File: src/rtl/crc_pkg.sv
// Shared types and constants for the serial CRC-8 scheduler and its LFSR core.
package crc_pkg;

  typedef enum logic [1:0] {
    IDLE,
    SHIFT,
    DONE
  } state_t;

  localparam int CRC_W = 8;
  localparam logic [CRC_W-1:0] CRC8_POLY = 8'h07;

  // One bit-serial LFSR step; the x^8 term is implicit in the feedback tap.
  function automatic logic [CRC_W-1:0] crc8_step(input logic [CRC_W-1:0] lfsr,
                                                 input logic             bit_in,
                                                 input logic [CRC_W-1:0] poly);
    return {lfsr[CRC_W-2:0], bit_in} ^ (lfsr[CRC_W-1] ? poly : '0);
  endfunction

endpackage

File: src/rtl/crc8_serial_core.sv
// Bit-serial CRC-8 LFSR: one message bit per enabled cycle, cleared on clr.
module crc8_serial_core
  import crc_pkg::*;
(
  input  logic             CLK,
  input  logic             RST,
  input  logic             clr,
  input  logic             en,
  input  logic             bit_in,
  input  logic [CRC_W-1:0] POLY,
  output logic [CRC_W-1:0] lfsr
);

  always_ff @(posedge CLK) begin
    if (!RST || clr) begin
      lfsr <= '0;
    end else if (en) begin
      lfsr <= crc8_step(lfsr, bit_in, POLY);
    end
  end

endmodule

File: src/rtl/crc_serial_sched.sv
// Round-robin scheduler sharing one serial CRC-8 core between two requesters.
module crc_serial_sched
  import crc_pkg::*;
#(
  parameter int               DW   = 32,
  parameter logic [CRC_W-1:0] POLY = CRC8_POLY
) (
  input  logic                CLK,
  input  logic                RST,
  input  logic [1:0]          req_valid,
  output logic [1:0]          req_ready,
  input  logic [2*DW-1:0]     req_data,
  input  logic [1:0]          req_mode,
  input  logic [2*CRC_W-1:0]  req_crc,
  output logic                res_valid,
  input  logic                res_ready,
  output logic                res_id,
  output logic [CRC_W-1:0]    res_crc,
  output logic                res_err,
  output logic                busy
);

  localparam int SR_W  = DW + CRC_W;
  localparam int CNT_W = $clog2(DW + 9);
  localparam logic [CNT_W-1:0] LAST = CNT_W'(DW + 7);

  state_t            state;
  logic              prio;
  logic              mode;
  logic [SR_W-1:0]   sr;
  logic [CNT_W-1:0]  cnt;
  logic [CRC_W-1:0]  lfsr;
  logic [CRC_W-1:0]  crc_next;
  logic [1:0]        grant;
  logic              hs;
  logic              hs_id;
  logic [DW-1:0]     sel_data;
  logic [CRC_W-1:0]  sel_crc;
  logic              sel_mode;

  always_comb begin
    grant = 2'b00;
    if (!prio) begin
      if (req_valid[0])      grant = 2'b01;
      else if (req_valid[1]) grant = 2'b10;
    end else begin
      if (req_valid[1])      grant = 2'b10;
      else if (req_valid[0]) grant = 2'b01;
    end
  end

  assign req_ready = (state == IDLE) ? grant : 2'b00;
  assign hs        = |(req_valid & req_ready);
  assign hs_id     = req_ready[1];
  assign sel_data  = hs_id ? req_data[2*DW-1:DW] : req_data[DW-1:0];
  assign sel_crc   = hs_id ? req_crc[2*CRC_W-1:CRC_W] : req_crc[CRC_W-1:0];
  assign sel_mode  = req_mode[hs_id];

  // The final remainder must include the bit shifted on the last edge,
  // so the result is taken from the core's next value, not its register.
  assign crc_next = crc8_step(lfsr, sr[SR_W-1], POLY);

  crc8_serial_core u_core (
    .CLK    (CLK),
    .RST    (RST),
    .clr    (hs),
    .en     (state == SHIFT),
    .bit_in (sr[SR_W-1]),
    .POLY   (POLY),
    .lfsr   (lfsr)
  );

  always_ff @(posedge CLK) begin
    if (!RST) begin
      state     <= IDLE;
      prio      <= 1'b0;
      mode      <= 1'b0;
      cnt       <= '0;
      res_valid <= 1'b0;
      res_id    <= 1'b0;
      res_crc   <= '0;
      res_err   <= 1'b0;
      busy      <= 1'b0;
    end else begin
      unique case (state)
        IDLE: begin
          if (hs) begin
            sr     <= {sel_data, sel_mode ? sel_crc : {CRC_W{1'b0}}};
            mode   <= sel_mode;
            res_id <= hs_id;
            cnt    <= '0;
            prio   <= ~hs_id;
            busy   <= 1'b1;
            state  <= SHIFT;
          end
        end
        SHIFT: begin
          sr  <= {sr[SR_W-2:0], 1'b0};
          cnt <= cnt + 1'b1;
          if (cnt == LAST) begin
            res_crc   <= crc_next;
            res_err   <= mode & (|crc_next);
            res_valid <= 1'b1;
            state     <= DONE;
          end
        end
        DONE: begin
          if (res_ready) begin
            res_valid <= 1'b0;
            busy      <= 1'b0;
            state     <= IDLE;
          end
        end
        default: state <= IDLE;
      endcase
    end
  end

endmodule

File: config.mk
export PLATFORM = ihp-sg13g2
export DESIGN_NAME = crc_serial_sched
export DESIGN_NICKNAME = d
export VERILOG_FILES = /design/src/rtl/crc_pkg.sv /design/src/rtl/crc8_serial_core.sv /design/src/rtl/crc_serial_sched.sv
export SDC_FILE = /design/constraint.sdc
export NUM_CORES = 1
export LEC_CHECK = 0
export ABC_AREA = 0
export BUFFER_PORTS_ARGS = -buffer_cell sg13g2_buf_4
export CAP_MARGIN = 10
export CELL_PAD_IN_SITES_DETAIL_PLACEMENT = 0
export CELL_PAD_IN_SITES_GLOBAL_PLACEMENT = 2
export CORE_MARGIN = 25
export CORE_UTILIZATION = 37
export CTS_BUF_LIST = sg13g2_buf_4
export DETAILED_ROUTE_END_ITERATION = 10
export PLACE_DENSITY = 0.84
export RECOVER_POWER = 50
export REMOVE_ABC_BUFFERS = 1
export SYNTH_ARGS = -nofsm -noshare
export SYNTH_HDL_FRONTEND = slang
export SYNTH_SLANG_ARGS = --single-unit
File: constraint.sdc
create_clock -name CLK -period 1.3 [get_ports CLK]
set_input_delay 0.26 -clock CLK [delete_from_list [all_inputs] [get_ports CLK]]
set_output_delay 0.26 -clock CLK [all_outputs]
set_load 0.05 [all_outputs]
==> impl_metrics.ini, run 1 <==
[place]
gp_congestion = 0.546
port_buffers = 100
dp_hpwl_um = 13300

[setup_path]
endpoint = req_ready[0]
critPathKind = reg -> out
setup.worst_path.start_class = register
r2r_cells = 7
cp.required_ns = 1.04
reg2reg_to = sr[30]
end_kind = output port
arrival_ns = 0.97
worstPathMaxFanout = 5
crit_start = state[1]
r2r_start = state[0]
r2r_setup_slack_ns = 0.08

[layout]
multi_input_area_um2 = 3260
drive_above_1_share = 0.230
mostFrequentLayoutCell = buf_4
regArea_um2 = 3430
final_cell_mix = buf_4, tiehi, dfrbpq_1
fillers = 1135
synthToLayoutAreaGrowth_pct = 33.1
fin_util = 0.511
num_antenna_cells = 0
layout.nets = 735

[routing]
drt-initial-drc-count = 205
first_pass_iters = 4
vias = 3589
drc = 0
detail_route.vias_per_cell = 5.47
drt_wl_total_um = 16500
drt.antenna.violating_nets = 0
wl_per_cell_um = 25.2

[clock_network]
clock-sinks = 70
clk_pin_slew_worst_paths_ns = 0.04
cts-root-buf = buf_4
clk_latency_ns = 0.29
numCtsBuffers = 17
cts_tree = built
clk_path_buf_depth = 2
htreeDepth = 4

[run_status]
violations = fanout limit
status = finished, violations left

[global_routing]
grt_max_degree = 17
grt_pass1_vias = 3993
grt_usage = 0.0623
antenna_found_initial = 0
grt_pass1_wl_um = 25900
grt_overflow = 0

[die]
start_util = 0.384
die_x_um = 191
n_tap_cell = 0
rows = 36
io_pins = 101
dieArea_um2 = 36400
die_h_um = 191
core_um2 = 19100

[power]
leakage_nw = 634
powerDensity_nw_per_um2 = 515
p_total_mw = 5.03
ir_drop_uv = 10300

[timing]
clock.fmax_mhz = 811
whs_ns = 0.171
fin_worst_skew_ns = 0.00682
slew_viol_final = 0
period_needed_ns = 1.23
worst_pin_slew_ns = 0.269
hold_viol = 0
slew_headroom = 0.893
fin_crit_sh = 0.949
rsz0062_at_grt = yes
setup_violations = 0
drv_fanout = 1

[synthesis]
ys_types = 32
ys_ff_latch = 70
ys_seq_area_frac = 0.468
yosysWarnings = 1
syn_area_um2 = 7330
syn_area_per_cell_um2 = 17.1
synth_top_flop_cell = dfrbpq_1
synthCells = 429

[hold_path]
hold_start = RST
timing.hold.worst.class = in -> reg

[flow_run]
drv_cap = 0
## state kept, by name, summed over array words and instances, names as in the netlist
register     count
sr              40
res_crc          8
u_core.lfsr      8
cnt              6
state            2
busy             1
mode             1
prio             1
res_err          1
res_id           1
res_valid        1
## metal layers
metal | part of all wire | routed length, µm | track usage
Metal4 | 0.025 | 408 | 0.00122
Metal2 | 0.53 | 8670 | 0.149
Metal5 | 0 | 0 | 0
Metal3 | 0.45 | 7430 | 0.104
## cell families (layout without fill, tap and decap cells)
kind of cell	Yosys count	in the layout	share of synthesized area
compound gates	107	107	0.158
buf+inv	65	223	0.0854
flops	70	70	0.468
simple gates	138	138	0.171
xor+xnor	6	6	0.0119
mux	42	42	0.104
other cells	1	70	0.000991
## how the worst min path moves through the flow
stage,endpoint,slack [ns],cells after the start
CTS,state[1],0.15,3
floorplan,sr[0],0.26,2
detailed placement,sr[5],0.29,2
finish,state[1],0.17,3
global route,state[1],0.14,3
global placement,sr[0],0.28,2
## cells in the mapped netlist, types with 3 or more instances
| library cell | count | share of area |
|---|---|---|
| o21ai_1 | 33 | 0.041 |
| nand3_1 | 4 | 0.0050 |
| nand2b_1 | 11 | 0.014 |
| nand2_1 | 47 | 0.047 |
| mux2_1 | 42 | 0.10 |
| buf_4 | 5 | 0.0099 |
| buf_2 | 9 | 0.011 |
| xor2_1 | 3 | 0.0059 |
| buf_8 | 9 | 0.029 |
| a22oi_1 | 7 | 0.010 |
| nand4_1 | 18 | 0.027 |
| a21oi_1 | 19 | 0.024 |
| nor4_1 | 17 | 0.025 |
| nor2_1 | 17 | 0.017 |
| inv_1 | 25 | 0.019 |
| xnor2_1 | 3 | 0.0059 |
| dfrbpq_1 | 70 | 0.47 |
| nor3_1 | 9 | 0.011 |
| a21o_1 | 47 | 0.081 |
| buf_1 | 15 | 0.015 |
## per-stage QoR
step	cells	TNS [ns]	instance area [µm²]	worst slack [ns]
detailed placement	618	-0.0292	9290	-0.0101
finish	656	0	9750	0.0662
global route	656	-0.0250	9750	-0.0203
global placement	618	0	9290	0.0249
floorplan	460	-68.22	7350	-1.50
CTS	648	-0.0312	9630	-0.0312
## power by group
part           switching (mW)  internal, mW
sequential             0.0708          3.20
combinational           0.338         0.411
clock                   0.510         0.498
total                   0.918          4.11
## worst max-delay path, stage by stage (launching register included)
cell,delay (ns)
dfrbpq_2,0.21
nor2_2,0.08
buf_1,0.08
nand3_1,0.09
buf_4,0.11
inv_2,0.03
buf_8,0.08
## timing repair
item / in CTS / in global routing
setup buffers: 3 / 8
hold buffers: 0 / 0
setup endpoints to repair: 2 / 6
pin swaps: 2 / 3
gates resized for setup: 2 / 16
## area by class of cell
type                    instances  share of cell area
clock buffers                  17              0.0253
clock inverters                10             0.00558
inverters                      27              0.0162
multi-input cells             293               0.335
flip-flops and latches         70               0.352
tie cells                      70              0.0521
repair buffers                169               0.214
Power figures use the tool's default switching activity.
==> run 2, diff against run 1 <==
--- a/config.mk
+++ b/config.mk
@@ -16,7 +16,6 @@
 export DETAILED_ROUTE_END_ITERATION = 10
 export PLACE_DENSITY = 0.84
 export RECOVER_POWER = 50
-export REMOVE_ABC_BUFFERS = 1
 export SYNTH_ARGS = -nofsm -noshare
 export SYNTH_HDL_FRONTEND = slang
 export SYNTH_SLANG_ARGS = --single-unit
==> run 2 against run 1 <==
  * The flow still finishes with violations (fanout limit)
  * Core utilization up 0.16 points
  * Sequential share of layout area fell by 0.11 points
  * Total power about the same
  * Flip-flop and latch count did not move
  * Count of clock-buffer cells in the layout did not move
  * Non-clock buffer count rose by 1
  * First-iteration DRC count fell by 33%
  * Cell area up 0.32%
  * Combinational power down 1%
  * Highest routed layer is now Metal5
==> impl_metrics.ini, run 2 (same netlist as run 1, synthesis figures left out) <==
[layout]
final_cell_mix = buf_4, tiehi, dfrbpq_1
synthToLayoutAreaGrowth_pct = 33.5
regMostFlops = sr
final_cells = 657
layout.nets = 736
reg.largest.list = sr (40), res_crc (8), u_core.lfsr (8)
num_antenna_cells = 0
final_area_um2 = 9780
largest_reg_flops = 40
drive_above_1_share = 0.221
mostFrequentLayoutCell = buf_4

[timing]
fin_crit_sh = 0.954
hold_viol = 0
slew_headroom = 0.923
fin_worst_skew_ns = 0.00667
setup_violations = 0
period_needed_ns = 1.24
worst_pin_slew_ns = 0.194
slew_viol_final = 0
whs_ns = 0.199
clock.fmax_mhz = 806
drv_fanout = 1

[routing]
detail_route.vias_per_cell = 5.40
first_pass_iters = 4
drt_wl_total_um = 15900
drt-initial-drc-count = 138
wl_per_cell_um = 24.2
drc = 0
drt.antenna.violating_nets = 0
vias = 3551

[clock_network]
cts-root-buf = buf_4
clk_path_buf_depth = 2
clk_latency_ns = 0.28
clk_pin_slew_worst_paths_ns = 0.04
htreeDepth = 4
clock-sinks = 70
hold_buffers = 0
cts_tree = built
numCtsBuffers = 17

[flow_run]
drv_cap = 0

[global_routing]
antenna_found_initial = 0
grt_pass1_wl_um = 24600
grt_usage = 0.0594
grt_pass1_vias = 3828
grt_overflow = 0
grt_max_degree = 17

[setup_path]
end_kind = output port
path_cells = nor2_2, nand3b_1, buf_8, inv_2, buf_8
worstPathMaxFanout = 4
critPathKind = reg -> out
cp.required_ns = 1.04
cp_slowest_cell = dfrbpq_2
setup.worst_path.start_class = register
arrival_ns = 0.98
max_stage_delay_ns = 0.21
crit_top_cell = buf_8

[run_status]
status = finished, violations left
violations = fanout limit

[die]
core_um2 = 19100
rows = 36
start_util = 0.384
io_pins = 101
die_x_um = 191
n_tap_cell = 0
die_h_um = 191
dieArea_um2 = 36400

[place]
placed_cell_area_um2 = 9380
gp_congestion = 0.536
port_buffers = 100
dp_hpwl_um = 12900
placed_cells = 620

[power]
ir_drop_uv = 9690
powerDensity_nw_per_um2 = 514
leakage_nw = 637

[hold_path]
timing.hold.worst.class = in -> reg
## run 2: changes by cell type in the layout (fill, tap and decap cells not counted), sizes merged
cell	before	now
buf	186	187
## run 2: repair_timing
item	4_1_cts	5_1_grt
gates resized for setup	3	3
pin swaps	2	2
endpoints found under the hold margin	0	0
gates cloned	0	0
setup endpoints to repair	2	1
setup buffers	2	8
## run 2: critical path: cells and delay by family (launching register included)
family,cells,cell delay (ns)
buf+inv,3,0.24
flops,1,0.21
simple gates,2,0.25
## run 2: layout make-up
| class | instances | area, µm² |
|---|---|---|
| Clock inverter | 10 | 54.4 |
| Tie cell | 70 | 508 |
| Sequential cell | 70 | 3430 |
| Clock buffer | 17 | 247 |
| Timing Repair Buffer | 170 | 2120 |
| Inverter | 27 | 154 |
| Multi-Input combinational cell | 293 | 3260 |
| Fill cell | 1120 | 9290 |
## run 2: metrics by stage
step,setup TNS (ns),setup slack [ns],power (mW),util
after floorplan,0,0.208,3.75,-
after global placement,0,0.0774,4.02,0.492
after detailed placement,0,0.0526,4.03,0.492
after CTS,0,0.00738,5.07,0.509
after global routing,-0.379,-0.0431,5.25,0.513
final,0,0.0597,5.03,0.513
## run 2: final timing paths
check                   start           end  slack [ns]  depth (start not counted)
setup / recovery     state[1]  req_ready[1]        0.06                          5
hold / removal    req_mode[1]          mode        0.20                          3
setup reg to reg     state[1]        sr[17]        0.07                          7
hold reg to reg         sr[0]         sr[0]        0.30                          2
## run 2: power by group
group	internal, mW	total, mW	switching [mW]
Sequential	3.20	3.27	0.0695
Clock	0.499	1.02	0.520
Combinational	0.412	0.740	0.327
Total	4.11	5.03	0.917
## run 2: layer usage
metal   global-route usage  share of wire  wire, µm  vias to the layer above
Metal5                   0        0.00088        14                        -
Metal4            0.000612          0.014       224                        3
Metal1                   -              -         -                     1938
Metal3               0.101           0.46      7240                       33
Metal2               0.140           0.53      8410                     1577
==> run 3, diff against run 2 <==
--- a/config.mk
+++ b/config.mk
@@ -11,11 +11,13 @@
 export CELL_PAD_IN_SITES_DETAIL_PLACEMENT = 0
 export CELL_PAD_IN_SITES_GLOBAL_PLACEMENT = 2
 export CORE_MARGIN = 25
-export CORE_UTILIZATION = 37
+export CORE_UTILIZATION = 40
 export CTS_BUF_LIST = sg13g2_buf_4
 export DETAILED_ROUTE_END_ITERATION = 10
-export PLACE_DENSITY = 0.84
+export GPL_TIMING_DRIVEN = 0
+export PLACE_DENSITY = 0.9
 export RECOVER_POWER = 50
+export REMOVE_ABC_BUFFERS = 1
 export SYNTH_ARGS = -nofsm -noshare
 export SYNTH_HDL_FRONTEND = slang
 export SYNTH_SLANG_ARGS = --single-unit
==> constraint.sdc (replaced) <==
create_clock -name CLK -period 1.45 [get_ports CLK]
set_input_delay 0.29 -clock CLK [delete_from_list [all_inputs] [get_ports CLK]]
set_output_delay 0.29 -clock CLK [all_outputs]
set_load 0.05 [all_outputs]
==> run 3 against run 2 <==
  * The run still ends with fanout limit unresolved
  * Critical path type is now reg -> reg
  * Critical path depth up 4
  * First-iteration DRC count up 8.7%
  * Die area down 5.6%
==> impl_metrics.ini, run 3 (same netlist as run 1, synthesis figures left out) <==
[run_status]
status = finished, violations left
violations = fanout limit

[power]
swShare = 0.185
p_int_mw = 3.71
pwr-share-clk = 0.202
power.switching_mw = 0.840
p_comb_frac = 0.155
leakage_nw = 552
pwr-share-seq = 0.643
powerDensity_nw_per_um2 = 458
ir_drop_uv = 9990

[clock_network]
clk_latency_ns = 0.28
clk_pin_slew_worst_paths_ns = 0.05
clock-sinks = 70
clk_path_buf_depth = 2
hold_buffers = 0
numCtsBuffers = 17
cts_tree = built
cts-root-buf = buf_4
htreeDepth = 4

[timing]
fin_crit_sh = 0.951
slew_headroom = 0.908
tns_ns = 0
rsz0062_at_grt = yes
slew_viol_final = 0
fin_worst_skew_ns = 0.0106
whs_ns = 0.212
setup_violations = 0
hold_viol = 0
worst_pin_slew_ns = 0.231
clock.fmax_mhz = 725
drv_fanout = 1
period_needed_ns = 1.38

[routing]
wl_metal2_um = 9560
wl_per_cell_um = 25.9
wl_metal4_um = 373
drt-initial-drc-count = 150
drt.antenna.violating_nets = 0
wl_metal3_um = 7250
detail_route.vias_per_cell = 5.40
first_pass_iters = 4
drc = 0
vias = 3585
drt_wl_total_um = 17200

[die]
rows = 35
io_pins = 101
die_x_um = 185
n_tap_cell = 0
start_util = 0.411
core_um2 = 17800
dieArea_um2 = 34300
die_h_um = 185

[layout]
num_antenna_cells = 0
final_cell_mix = buf_4, tiehi, dfrbpq_1
layout.nets = 743
reg.largest.list = sr (40), res_crc (8), u_core.lfsr (8)
largest_reg_flops = 40
regMostFlops = sr
mostFrequentLayoutCell = buf_4
synthToLayoutAreaGrowth_pct = 35.8
drive_above_1_share = 0.238

[place]
gp_congestion = 0.518
dp_hpwl_um = 13400
port_buffers = 100

[setup_path]
worstPathMaxFanout = 8
end_kind = register
r2r_setup_slack_ns = 0.07
setup.worst_path.start_class = register
arrival_ns = 1.54
r2r_cells = 9
r2r_start = state[1]
reg2reg_to = sr[9]
critPathKind = reg -> reg
cp.required_ns = 1.61

[hold_path]
min_to = prio
hold_path_depth = 3
timing.hold.worst.class = in -> reg
hold_start = req_valid[0]

[global_routing]
grt_pass1_vias = 3815
antenna_found_initial = 0
grt_pass1_wl_um = 26200
grt_max_degree = 17
grt_usage = 0.0680
grt_overflow = 0

[flow_run]
drv_cap = 0
==> run 3: worst max-delay path by stage <==
stage | depth (start not counted) | slack (ns) | end | start
floorplan | 5 | -1.35 | res_id | state[0]
global placement | 4 | -2.17 | sr[31] | state[1]
detailed placement | 13 | -0.75 | sr[0] | RST
CTS | 7 | -0.002 | sr[37] | state[1]
global route | 7 | -0.04 | req_ready[0] | state[0]
finish | 9 | 0.07 | sr[9] | state[1]
==> run 3: power groups by stage <==
| stage | Clock, mW | Combinational [mW] | Sequential (mW) |
|---|---|---|---|
| floorplan | 0 | 0.373 | 2.95 |
| global placement | 0 | 0.608 | 2.96 |
| detailed placement | 0 | 0.637 | 2.96 |
| CTS | 0.947 | 0.675 | 2.93 |
| global route | 1.03 | 0.776 | 2.94 |
| finish | 0.917 | 0.707 | 2.93 |
==> run 3: per-stage QoR <==
| step | setup WS, ns | utilization | area [µm²] | std cells | total power, mW |
|---|---|---|---|---|---|
| detailed placement | -0.751 | 0.517 | 9220 | 618 | 3.59 |
| finish | 0.0712 | 0.557 | 9950 | 664 | 4.55 |
| floorplan | -1.35 | - | 7350 | 460 | 3.32 |
| global placement | -2.17 | 0.493 | 8800 | 560 | 3.57 |
| CTS | -0.00153 | 0.548 | 9790 | 651 | 4.55 |
| global route | -0.0400 | 0.557 | 9950 | 664 | 4.74 |
==> run 3: routing by layer <==
layer   GRT usage  part of all wire
Metal2      0.174              0.56
Metal3      0.105              0.42
Metal4          0             0.022
Metal5          0           0.00029
==> run 3: layout make-up <==
class / count / area, µm²
Fill cell: 1019 / 7900
Sequential cell: 70 / 3430
Multi-Input combinational cell: 293 / 3270
Timing Repair Buffer: 177 / 2280
Tie cell: 70 / 508
Clock buffer: 17 / 247
Inverter: 27 / 154
Clock inverter: 10 / 54.4
==> run 3: repair_timing <==
action,CTS,global route
pin swaps,5,4
resized for setup,59,17
setup buffers,9,14
endpoints found under the setup margin,66,57
==> run 3: critical path, stage by stage, from the launching register on <==
cell	delay, ns
dfrbpq_2	0.23
buf_8	0.11
inv_2	0.06
buf_4	0.13
nand3_1	0.13
buf_4	0.12
nor2_2	0.12
buf_8	0.12
buf_1	0.12
a21o_1	0.12
